===== src/rtl/mem_requester.sv =====
// mem_requester: host-side initiator for the latch-based 8-bit word memory.
// Accepts one read/write command at a time, drives a one-hot word select to
// the memory, waits for its acknowledge (or a watchdog timeout), inserts a
// one-cycle hold gap and returns data/status on a ready/valid response port.
module mem_requester #(
    parameter int ADDR_W  = 4,
    parameter int TIMEOUT = 15
) (
    input  logic                   clk,
    input  logic                   reset,
    input  logic                   req_valid,
    output logic                   req_ready,
    input  logic                   req_write,
    input  logic [ADDR_W-1:0]      req_addr,
    input  logic [7:0]             req_wdata,
    output logic                   rsp_valid,
    input  logic                   rsp_ready,
    output logic [7:0]             rsp_rdata,
    output logic                   rsp_err,
    output logic [(1<<ADDR_W)-1:0] mem_sel,
    output logic                   mem_rw,
    output logic [7:0]             mem_wdata,
    input  logic [7:0]             mem_rdata_n,
    input  logic                   mem_valid
);

    localparam int         SEL_W     = 1 << ADDR_W;
    localparam logic [7:0] TIMEOUT_C = 8'(TIMEOUT);

    typedef enum logic [1:0] {
        IDLE,
        ISSUE,
        GAP,
        RESP
    } state_t;

    state_t     state;
    logic [7:0] wait_cnt;
    logic       write_q;

    // Access sequencer; every output is a register so the latch enables
    // reaching the memory are glitch-free.
    always_ff @(posedge clk or posedge reset) begin
        if (reset) begin
            state     <= IDLE;
            wait_cnt  <= 8'd0;
            write_q   <= 1'b0;
            req_ready <= 1'b0;
            rsp_valid <= 1'b0;
            rsp_rdata <= 8'h00;
            rsp_err   <= 1'b0;
            mem_sel   <= '0;
            mem_rw    <= 1'b0;
            mem_wdata <= 8'h00;
        end else begin
            case (state)
                IDLE: begin
                    // req_ready comes up one edge after reset release
                    if (!req_ready) begin
                        req_ready <= 1'b1;
                    end else if (req_valid) begin
                        req_ready <= 1'b0;
                        write_q   <= req_write;
                        mem_sel   <= SEL_W'(1) << req_addr;
                        mem_rw    <= req_write;
                        mem_wdata <= req_wdata;
                        wait_cnt  <= 8'd1;
                        state     <= ISSUE;
                    end
                end
                ISSUE: begin
                    // acknowledge takes priority over a coincident timeout
                    if (mem_valid) begin
                        mem_sel   <= '0;
                        mem_rw    <= 1'b0;
                        rsp_rdata <= write_q ? 8'h00 : ~mem_rdata_n;
                        rsp_err   <= 1'b0;
                        state     <= GAP;
                    end else if (wait_cnt == TIMEOUT_C) begin
                        mem_sel   <= '0;
                        mem_rw    <= 1'b0;
                        rsp_rdata <= 8'h00;
                        rsp_err   <= 1'b1;
                        state     <= GAP;
                    end else begin
                        wait_cnt <= wait_cnt + 8'd1;
                    end
                end
                GAP: begin
                    // enable is already low; wdata is still held this cycle
                    rsp_valid <= 1'b1;
                    state     <= RESP;
                end
                RESP: begin
                    if (rsp_ready) begin
                        rsp_valid <= 1'b0;
                        req_ready <= 1'b1;
                        mem_wdata <= 8'h00;
                        wait_cnt  <= 8'd0;
                        state     <= IDLE;
                    end
                end
                default: state <= IDLE;
            endcase
        end
    end

endmodule

===== config.mk =====
export PLATFORM = ihp-sg13g2
export DESIGN_NAME = mem_requester
export DESIGN_NICKNAME = d
export VERILOG_FILES = /design/src/rtl/mem_requester.sv
export SDC_FILE = /design/constraint.sdc
export NUM_CORES = 1
export LEC_CHECK = 0
export ABC_CLOCK_PERIOD_IN_PS = 1850
export BUFFER_PORTS_ARGS = -buffer_cell sg13g2_buf_2
export CAP_MARGIN = 20
export CELL_PAD_IN_SITES_DETAIL_PLACEMENT = 0
export CELL_PAD_IN_SITES_GLOBAL_PLACEMENT = 1
export CORE_MARGIN = 22
export CORE_UTILIZATION = 42
export CTS_CLUSTER_DIAMETER = 60
export DETAILED_ROUTE_END_ITERATION = 16
export GPL_TIMING_DRIVEN = 1
export PLACE_DENSITY_LB_ADDON = 0.1
export SYNTH_ARGS = -nofsm -noshare
export SYNTH_HDL_FRONTEND = slang
export SYNTH_SLANG_ARGS = --single-unit

===== constraint.sdc =====
create_clock -name clk -period 1.85 [get_ports clk]
set_clock_uncertainty 0.1 [all_clocks]
set_input_delay 0.37 -clock clk [delete_from_list [all_inputs] [get_ports clk]]
set_output_delay 0.37 -clock clk [all_outputs]
set_load 0.005 [all_outputs]

Yosys cells after proc, flatten, opt, wreduce, memory -nomap -nowiden

Index checks and enable logic that the tools add are counted.

Register bits after elaboration: 47
Bits of input ports: 26
Output and inout bits: 36
Logic and storage cells: 73

Add/subtract/negate cells: 1
Equality and inequality tests: 10
Shift operators: 1
Mux-type cells: 36
Bitwise gates (word level): 1
Reduce and logical (&&, ||, !) cells: 14

Operator list:

| operator               | number |
|---|---|
| $mux W8                | 10 |
| $mux W16               | 4 |
| $pmux W16 S2           | 1 |
| $pmux W8 S3            | 1 |
| $pmux W8 S2            | 1 |
| $shl A1 B4 Y16 const A | 1 |
| $reduce_and A4 Y1      | 3 |
| $mux W1                | 10 |
| $mux W2                | 5 |
| $ne A2 B2 Y1 const B   | 5 |
| $add A8 B1 Y8 const B  | 1 |
| $eq A8 B4 Y1 const B   | 1 |
| $not A8 Y8             | 1 |
| $pmux W2 S4            | 1 |
| $reduce_bool A2 Y1     | 4 |
| $pmux W1 S2            | 3 |
| $reduce_and A2 Y1      | 3 |
| $reduce_and A6 Y1      | 1 |
| $eq A2 B2 Y1 const B   | 2 |
| $ne A3 B3 Y1 const B   | 1 |
| $reduce_and A3 Y1      | 1 |
| $reduce_bool A3 Y1     | 1 |
| $eq A2 B1 Y1 const B   | 1 |
| $logic_not A2 Y1       | 1 |

Depth between registers and ports, before layout

Gate-level depths: netlist of run 1.

Word-level depth: 4
Depth in mapped cells: 8
Mapped depth without buffers: 5

Worst setup path before layout of run 1

OpenSTA, ideal clock, no wires.

Kind: input -> register
From: input req_valid
To: register mem_wdata[0]
Library setup time: 130 ps
Arrival: 986 ps
Path slack: 634 ps
Stages on the path: 7
Path buffers: 2
Cell sequence: nand2_1 > nor3_2 > or2_1 > buf_1 > buf_2 > nand3_1 > o21ai_1

Longest elaborated chain between the ends: 2

Ends and longest elaborated chain:

| item                               | line | RTL |
|---|---|---|
| start, declared                    | 11   | `input logic req_valid,` |
| $ne A2 B2 Y1 (no source line)      | --   |  |
| $reduce_and A4 Y1 (no source line) | --   |  |
| end signal, assigned               | 66   | `mem_wdata <= req_wdata;` |
| end, declared                      | 22   | `output logic [7:0] mem_wdata,` |

No other way between the ends.
A chain may end at the register's enable or synchronous reset.

Worst setup path after layout of run 1

From: register wait_cnt[4]
To: register mem_sel[9]

Longest elaborated chain between the ends: 3

Ends and longest elaborated chain:

| item                               | line | RTL |
|---|---|---|
| start, declared                    | 38   | `logic [7:0] wait_cnt;` |
| start signal, assigned             | 86   | `wait_cnt <= wait_cnt + 8'd1;` |
| $eq A8 B4 Y1                       | 79   | `end else if (wait_cnt == TIMEOUT_C) begin` |
| $ne A3 B3 Y1 (no source line)      | --   |  |
| $reduce_and A4 Y1 (no source line) | --   |  |
| end signal, assigned               | 64   | `mem_sel <= SEL_W'(1) << req_addr;` |
| end, declared                      | 20   | `output logic [(1<<ADDR_W)-1:0] mem_sel,` |

No other way between the ends.

==> results.md, run 1 <==
- Post-synthesis compound-gate area fraction: 13.9%
- Die area: 0.0198 mm^2
- Post-detailed-route wirelength per cell: 25.4 um
- Die H: 141 um
- Worst hold path stage count: 2
- Distinct cells, synth: 30
- GR peak layer: Metal2
- R2R depth: 7
- Maximum fanout along the worst path: 8
- Hold Path End: mem_sel[1]
- Clk pwr share: 12.3%
- CP top delay family: compound AO/OA/AOI/OAI gates
- Combined buffer and inverter count along the critical path: 2
- PD cells: 681 mW/mm^2
- Buffers on Ports: 61
- Drt via density: 5.89
- Metal3 Track Usage GR: 9.17%
- Critical Path RT: 1.86 ns
- Total power: 3170 uW
- IO Pins: 62
- # Max-Cap Violations: 0
- FF+latch area: 0.00230 mm^2
- Static Leakage: 0.300 uW
- Hold Path Class: register to register
- Simple logic cell fraction of the synthesized area: 19.4%
- Max-fanout violation count: 0
- Metal4 GRT Util: 0%
- Worst path slowest cell: dfrbpq_1
- Final count of hold timing violations: 0
- Yosys reg bits: 47
- Final nets: 322
- Multi-input logic area: 0.00137 mm^2
- Multiplexer area fraction after synthesis: 0.926%
- Sequential share of the synthesized area: 58.8%
- Diode count: 0
- Largest stage delay, worst path: 0.23 ns
- RSZ-0062 raised after global routing: no
- DRC Markers: 0
- Relative slew margins: 89.2%
- Post-CTS Hold Fix Bufs: 0
- Final Slew Violations: 0
- Worst min-delay path startpoint: mem_sel[1]
- Crit-path cells: nor4_2 > a21o_2 > o21ai_1 > buf_8 > buf_2 > nor4_1 > a21o_1
- Top cells by area, synth: dfrbpq_1 59%, a21o_1 6.8%, o21ai_1 3.9%, nand3_1 3.7%, nand2_1 3.0%
- Comb pwr share: 26.2%
- Setup TNS: 0 ns
- Worst Setup SP: wait_cnt[4]
- Commonest non-fill, non-tap cells in the layout: 66 x buf_2, 47 x dfrbpq_1, 21 x a21o_1, 19 x buf_1, 18 x inv_1
- CTS max path bufs: 2
- Area Overhead vs Synth: 19.0%
- Largest net degree at the start of global routing: 9
- Actual slew at the worst max-slew pin: 0.271 ns
- Placed instance area: 0.00453 mm^2
- Flop pwr share: 61.5%
- Core area: 0.00912 mm^2
- Iteration-0 DRC Markers: 107
- Internal power: 2410 uW
- Post-Synthesis Cells: 213
- Hold slack: 0.187 ns
- Final setup violation count: 0
- Minimum clock period: 1.45 ns
- Via count: 1738
- Gr usage total: 5.26%
- CTS clk-pin slew, worst paths: 0.04 ns
- CTS tree: built
- GR Metal2 Demand/Resource: 12.2%
- Max Fclk: 689 MHz
- Status: finished clean
- Ratio of final minimum period to clock period: 78.4%
- Peak supply drop: 4.13 mV
- Cell Area, Synth: 0.00392 mm^2
- Number of global-route vias before repair: 1895
- Initial core utilization: 43.0%
- Dpl hpwl: 5980 um
- Worst Path Arrival: 1.46 ns
- Number of gates resized after CTS: 0
- Worst slack at placement: 0.344 ns
- Largest family of logic cells by synthesized area: simple AND/OR/NAND/NOR gates
- Detail Route Antenna Nets: 0
- Synth Area per Inst: 18.4 um^2
- Worst reg2reg startpoint: wait_cnt[4]
- Post-CTS setup buffers: 0
- WS Path Type: register to register
- Main synth FF type: dfrbpq_1
- Top-area cell type share of the netlist area: 58.8%
- # rows: 25
- First-pass DRT Iterations: 4
- Worst-Skew Late Latency: 0.23 ns
- DIE WIDTH: 141 um
- Initial antenna violation count: 0
- Fraction of layout cells with a size suffix above 1: 27.1%
- Total routed wirelength: 7500 um
- Routability Congestion: 0.537
- Global-route wire length before repair: 11400 um
- Ys Warns: 1
- Final worst slack: 0.399 ns
- Critical Path Sink Type: register
- Sw Share: 24.2%
- XOR/XNOR share of the synthesized area: 0.741%
- Commonest non-fill, non-tap cell in the layout: buf_2
- Clock Sinks: 47
- P_sw: 768 uW
- N_taps: 0
- Global route overflow: 0
- Total CTS buffers: 9
- Worst flop-to-flop path endpoint: mem_sel[9]
- Cell taking the most area after synthesis: dfrbpq_1
- Fill cell count: 526
- R2r setup slk: 0.40 ns
- CTS H-tree depth: 3
- Clk root buf: buf_4
- Post-route cell area: 0.00466 mm^2
- Syn Nets: 239
- Critical Path Source Type: register
[synthesized netlist by cell type (2+ instances only)]
cell type and n:
nor3_1 12, buf_1 5, buf_2 6, a21o_1 21, xor2_1 2, a21oi_1 7, mux2_1 2, nand2b_1 3
inv_1 17, nand3b_1 2, o21ai_1 17, nand3_1 16, or3_1 2, nor4_2 2, buf_8 2, a22oi_1 3
and2_1 3, dfrbpq_1 47, nor2_1 11, nor4_1 8, nand2_1 16
[how the worst max path moves through the flow]
stage                         to  slack (ns)  cells after the start
floorplan                 mem_rw        0.35                      1
global placement    mem_wdata[2]        0.35                      7
detailed placement  mem_wdata[2]        0.34                      7
CTS                   mem_sel[9]        0.38                      7
global route         mem_sel[13]        0.30                      7
finish                mem_sel[9]        0.40                      7
[worst reg2reg max path, stage by stage, from the launching register on]
cell	delay [ns]
dfrbpq_1	0.23
nor4_2	0.18
a21o_2	0.17
o21ai_1	0.15
buf_8	0.13
buf_2	0.10
nor4_1	0.16
a21o_1	0.11
[power by group through the flow]
stage               registers [uW]  clock network, uW  logic (uW)
finish                        1950                390         831
global route                  1980                444         941
CTS                           1960                410         847
detailed placement            1970                  0         849
global placement              1980                  0         839
floorplan                     1950                  0         523
[routing by layer]
| metal | up-vias | wire [um] |
|---|---|---|
| Metal1 | 940 | - |
| Metal2 | 790 | 3800 |
| Metal3 | 8 | 3660 |
| Metal4 | 0 | 42 |
| Metal5 | - | 0 |
[final cells by class]
type,count,area share (%)
inverter,17,1.99
multi-input combinational,135,29.4
timing repair buffer,86,16.3
clock inverter,1,0.117
sequential,47,49.4
clock buffer,9,2.80
[metrics by stage]
| stage | instances | utilization (%) |
|---|---|---|
| final | 295 | 51.1 |
| after global routing | 295 | 51.1 |
| after CTS | 295 | 51.1 |
| after detailed placement | 285 | 49.6 |
| after global placement | 285 | 49.6 |
| after floorplan | 213 | - |
[registers in the layout, summed over array words and instances (netlist names)]
name	count
rsp_valid	1
rsp_rdata	8
wait_cnt	8
state	2
rsp_err	1
req_ready	1
mem_rw	1
mem_wdata	8
mem_sel	16
write_q	1
[cells by family after synthesis]
logic type	count (synthesis)
muxes	2
AOI/OAI and AO/OA	50
buffers and inverters	31
xor gates and xnor gates	2
DFF	47
and+or+nand+nor	81
No activity file was read; power rests on OpenSTA's default activity.
==> inputs of run 2 (changes only) <==
Settings changed: ABC_CLOCK_PERIOD_IN_PS 1850 to 1450.
Clock period 1.85 ns to 1.45 ns, I/O delays scaled along.
==> run 2 against run 1 <==
Combinational power rose by 32%. Worst setup slack got worse by 0.29 ns. Design area rose by 1.5%. Sequential share of layout area shrank 0.74 points. Worst hold slack got worse by 0.064 ns. Critical path depth decreased by 1. Maximum frequency grew 7.8%. Clock-buffer cell count unchanged. First-iteration DRC count shrank 21%. Via count fell by 0.58%.
==> results.md, run 2 (synthesis gave the netlist of run 1 again) <==
- Worst Setup SP: wait_cnt[6]
- Initial core utilization: 43.0% (unchanged)
- Commonest non-fill, non-tap cell in the layout: buf_2
- Core area: 0.00912 mm^2 (unchanged)
- Static Leakage: 0.294 uW (-2.1%)
- IO Pins: 62 (unchanged)
- N_taps: 0 (unchanged)
- Global-route wire length before repair: 11500 um (+0.25%)
- Final worst slack: 0.105 ns (-0.295 ns)
- Hold Path End: mem_wdata[0]
- Max Fclk: 743 MHz (+7.8%)
- Worst flop-to-flop path endpoint: mem_sel[9]
- CTS H-tree depth: 3 (unchanged)
- Total routed wirelength: 7430 um (-0.96%)
- Gr usage total: 5.26% (unchanged)
- Worst slack at placement: 0.0646 ns (-0.279 ns)
- Number of global-route vias before repair: 1907 (+0.63%)
- Post-CTS Hold Fix Bufs: 0 (unchanged)
- Total CTS buffers: 9 (unchanged)
- Largest net degree at the start of global routing: 9 (unchanged)
- Commonest non-fill, non-tap cells in the layout: 66 x buf_2, 47 x dfrbpq_1, 24 x buf_1, 21 x a21o_1, 18 x inv_1
- Routability Congestion: 0.531 (-1.1%)
- Worst-Skew Late Latency: 0.23 ns (about the same)
- Clk root buf: buf_4
- Final count of hold timing violations: 0 (unchanged)
- Ratio of final minimum period to clock period: 92.8% (+14 points)
- First-pass DRT Iterations: 3 (-1)
- Post-detailed-route wirelength per cell: 24.5 um (-3.6%)
- DIE WIDTH: 141 um (unchanged)
- Status: finished clean
- WS Path Type: register to register
- Setup TNS: 0 ns (unchanged)
- Final nets: 330 (+2.5%)
- Diode count: 0 (unchanged)
- Post-route cell area: 0.00473 mm^2 (+1.5%)
- Fraction of layout cells with a size suffix above 1: 27.4% (+0.27 points)
- Critical Path Source Type: register
- PD cells: 861 mW/mm^2 (+26%)
- Buffers on Ports: 61 (unchanged)
- Initial antenna violation count: 0 (unchanged)
- Via count: 1728 (-0.58%)
- Global route overflow: 0 (unchanged)
- # rows: 25 (unchanged)
- R2R depth: 6 (-1)
- Register with the most flip-flops: mem_sel
- Worst reg2reg startpoint: wait_cnt[6]
- Critical Path RT: 1.46 ns (-0.40 ns)
- Final Slew Violations: 0 (unchanged)
- Clock Sinks: 47 (unchanged)
- CTS max path bufs: 2 (unchanged)
- Die area: 0.0198 mm^2 (unchanged)
- Peak supply drop: 6.31 mV (+53%)
- Total power: 4070 uW (+28%)
- RSZ-0062 raised after global routing: no
- Detail Route Antenna Nets: 0 (unchanged)
- Minimum clock period: 1.35 ns (-0.105 ns)
- Worst Path Arrival: 1.35 ns (-0.11 ns)
- Maximum fanout along the worst path: 8 (unchanged)
- Worst min-delay path startpoint: req_wdata[0]
- Relative slew margins: 89.3% (+0.14 points)
- Drt via density: 5.70 (-3.2%)
- Hold Path Class: primary input to register
- DRC Markers: 0 (unchanged)
- Placed instance area: 0.00457 mm^2 (+1.0%)
- Dpl hpwl: 5900 um (-1.4%)
- Max-fanout violation count: 0 (unchanged)
- R2r setup slk: 0.10 ns (-0.29 ns)
- CTS clk-pin slew, worst paths: 0.04 ns (about the same)
- CTS tree: built
- Iteration-0 DRC Markers: 85 (-21%)
- Actual slew at the worst max-slew pin: 0.267 ns (-0.00343 ns)
- # Max-Cap Violations: 0 (unchanged)
- Critical Path Sink Type: register
- Die H: 141 um (unchanged)
- Largest register FFs: 16 (unchanged)
- Worst hold path stage count: 3 (+1)
- Area Overhead vs Synth: 20.8%
- Final setup violation count: 0 (unchanged)
run 2: changes by cell type in the layout (fill, tap and decap cells not counted):
cell / before / now
buf_1: 19 / 24
buf_4: 9 / 13
buf_8: 1 / 0
run 2: final cells by class:
class	count	area, um^2
Sequential cell	47	2300
Clock inverter	1	5.44
Inverter	17	92.5
Multi-Input combinational cell	135	1370
Clock buffer	9	131
Timing Repair Buffer	94	831
Fill cell	538	4390
run 2: critical path: stages (launching register included):
cell and delay, ns:
dfrbpq_1 0.21, nor4_2 0.19, a21o_2 0.18, o21ai_1 0.12, buf_2 0.14, nor4_1 0.17, a21o_1 0.12
run 2: worst max path at each step:
stage               depth (start not counted)          end  slack, ns
global route                                6   mem_sel[5]       0.02
floorplan                                   1       mem_rw       0.03
CTS                                         6   mem_sel[9]       0.05
finish                                      6   mem_sel[9]       0.10
detailed placement                          6  wait_cnt[7]       0.06
global placement                            6  wait_cnt[6]       0.09
run 2: power by group:
part           internal [uW]  switching [uW]
clock network            230             263
logic                    519             580
registers               2340             148
run 2: routing by layer:
metal | up-vias | global-route usage [%] | wire length, um
Metal5 | - | 0 | 0
Metal4 | 0 | 0 | 6
Metal3 | 2 | 9.01 | 3600
Metal2 | 772 | 12.4 | 3820
Metal1 | 954 | - | -
run 2: timing repair:
item,in CTS,in global routing
resized for setup,0,2
setup buffers,0,2
endpoints found under the setup margin,0,9
hold endpoints to repair,0,0
run 2: per-stage QoR:
stage	std cells	hold WS [ns]	util, %
floorplan	213	0.165	-
global placement	291	0.174	50.1
detailed placement	291	0.180	50.1
CTS	301	0.112	51.6
global route	303	0.109	51.9
finish	303	0.123	51.9
==> inputs of run 3 (changes only) <==
Settings changed: ABC_CLOCK_PERIOD_IN_PS 1450 to 1500.
Clock period 1.45 ns to 1.5 ns, I/O delays scaled along.
==> run 3 against run 2 <==
Final cell count down 2.0%. Global-route usage up 0.12 points. Clock power down 2%. Critical endpoint unchanged.
==> results.md, run 3 (synthesis gave the netlist of run 1 again) <==
- Worst hold path stage count: 3 (unchanged)
- Total CTS buffers: 9 (unchanged)
- Post-detailed-route wirelength per cell: 25.2 um (+2.9%)
- Internal power: 2950 uW (-4.2%)
- CTS clk-pin slew, worst paths: 0.05 ns (about the same)
- Detail Route Antenna Nets: 0 (unchanged)
- Final count of hold timing violations: 0 (unchanged)
- Clk pwr share: 12.4% (+0.3 points)
- Final nets: 324 (-1.8%)
- Commonest non-fill, non-tap cells in the layout: 65 x buf_2, 47 x dfrbpq_1, 21 x a21o_1, 21 x buf_1, 18 x inv_1
- Hold Path Class: primary input to register
- R2R depth: 6 (unchanged)
- Flop pwr share: 61.6% (+0.6 points)
- R2r setup slk: 0.19 ns (+0.09 ns)
- Post-CTS setup buffers: 0 (unchanged)
- Initial core utilization: 43.0% (unchanged)
- Relative slew margins: 90.3% (+0.91 points)
- Metal4 Routed Length: 25 um (+320%)
- CTS H-tree depth: 3 (unchanged)
- Fill cell count: 528 (-1.9%)
- CTS max path bufs: 2 (unchanged)
- Final Slew Violations: 0 (unchanged)
- Area Overhead vs Synth: 19.3%
- Die area: 0.0198 mm^2 (unchanged)
- Routed Metal3 length: 3600 um (unchanged)
- # Max-Cap Violations: 0 (unchanged)
- Sw Share: 24.3% (+0.037 points)
- Diode count: 0 (unchanged)
- Core area: 0.00912 mm^2 (unchanged)
- Critical Path Sink Type: register
- Drt via density: 5.78 (+1.4%)
- Global route overflow: 0 (unchanged)
- Critical Path RT: 1.51 ns (+0.05 ns)
- Global-route wire length before repair: 11600 um (+1.0%)
- Hold Path End: mem_wdata[1]
- Largest register FFs: 16 (unchanged)
- Register with the most flip-flops: mem_sel
- DIE WIDTH: 141 um (unchanged)
- Total routed wirelength: 7490 um (+0.87%)
- Comb pwr share: 26.0% (-1.0 points)
- Peak supply drop: 6.48 mV (+2.7%)
- Worst flop-to-flop path endpoint: mem_sel[9]
- CTS tree: built
- # rows: 25 (unchanged)
- Dpl hpwl: 5960 um (+1.1%)
- Critical Path Source Type: register
- Number of global-route vias before repair: 1856 (-2.7%)
- Worst Path Arrival: 1.32 ns (-0.03 ns)
- First-pass DRT Iterations: 4 (+1)
- N_taps: 0 (unchanged)
- Maximum fanout along the worst path: 8 (unchanged)
- Minimum clock period: 1.31 ns (-0.0384 ns)
- IO Pins: 62 (unchanged)
- Initial antenna violation count: 0 (unchanged)
- Status: finished clean
- Worst-Skew Late Latency: 0.23 ns (about the same)
- Buffers on Ports: 61 (unchanged)
- Die H: 141 um (unchanged)
- Fraction of layout cells with a size suffix above 1: 26.9% (-0.46 points)
- WS Path Type: register to register
- Worst Setup SP: wait_cnt[2]
- DRC Markers: 0 (unchanged)
- Setup TNS: 0 ns (unchanged)
- Wl on Metal2: 3870 um (+1.2%)
- Clock Sinks: 47 (unchanged)
- Largest net degree at the start of global routing: 9 (unchanged)
- Via count: 1717 (-0.64%)
- P_sw: 950 uW (-4.0%)
- Number of gates resized after CTS: 0 (unchanged)
- Commonest non-fill, non-tap cell in the layout: buf_2
- Iteration-0 DRC Markers: 78 (-8.2%)
- Max Fclk: 765 MHz (+2.9%)
- RSZ-0062 raised after global routing: no
- Worst reg2reg startpoint: wait_cnt[2]
- Routability Congestion: 0.533 (+0.49%)
- Fin util: 51.2% (-0.66 points)
- Actual slew at the worst max-slew pin: 0.244 ns (-0.0227 ns)
- Worst min-delay path startpoint: req_wdata[1]
- Ratio of final minimum period to clock period: 87.1% (-5.7 points)
- Max-fanout violation count: 0 (unchanged)
- Clk root buf: buf_4
- Static Leakage: 0.300 uW (+1.9%)
- PD cells: 836 mW/mm^2 (-2.9%)
- Final setup violation count: 0 (unchanged)
- Gr usage total: 5.38% (+0.12 points)
- Post-CTS Hold Fix Bufs: 0 (unchanged)
## run 3: power by group through the flow
| stage | Combinational [uW] | Clock [uW] | Sequential (uW) |
|---|---|---|---|
| final | 1010 | 485 | 2410 |
| after global routing | 1140 | 546 | 2440 |
| after CTS | 1040 | 501 | 2410 |
| after detailed placement | 1040 | 0 | 2430 |
| after global placement | 1030 | 0 | 2440 |
| after floorplan | 645 | 0 | 2400 |
## run 3: stage by stage
stage                     hold WS (ns)  worst slack, ns  area [um^2]  power (uW)  std cells
after floorplan                  0.165           0.0710         3920        3040        213
after global placement           0.174            0.171         4540        3470        287
after detailed placement         0.178            0.168         4540        3470        287
after CTS                        0.120            0.169         4670        3960        297
after global routing             0.113           0.0372         4670        4130        297
final                            0.131            0.193         4670        3910        297
## run 3: how the worst max path moves through the flow
stage / endpoint / slack [ns]
after detailed placement: mem_sel[3] / 0.17
final: mem_sel[9] / 0.19
after global routing: mem_sel[6] / 0.04
after global placement: mem_sel[3] / 0.17
after CTS: mem_sel[6] / 0.17
after floorplan: mem_rw / 0.07
## run 3: area by class of cell
cell class	instances	area [um^2]	area share, %
sequential	47	2300	49.3
multi-input combinational	135	1370	29.3
timing repair buffer	88	771	16.5
clock buffer	9	131	2.80
inverter	17	92.5	1.98
clock inverter	1	5.44	0.117
## run 3: metal layers
metal	share of wire (%)	track usage [%]	up-vias
Metal3	48	9.08	7
Metal1	-	-	950
Metal4	0.33	0	0
Metal2	52	12.9	760
Metal5	0	0	-
## run 3: worst max-delay path, stage by stage, from the launching register on
cell	delay [ns]
dfrbpq_1	0.22
and4_1	0.20
a21o_2	0.14
o21ai_1	0.10
buf_1	0.15
nor4_1	0.17
a21o_1	0.11
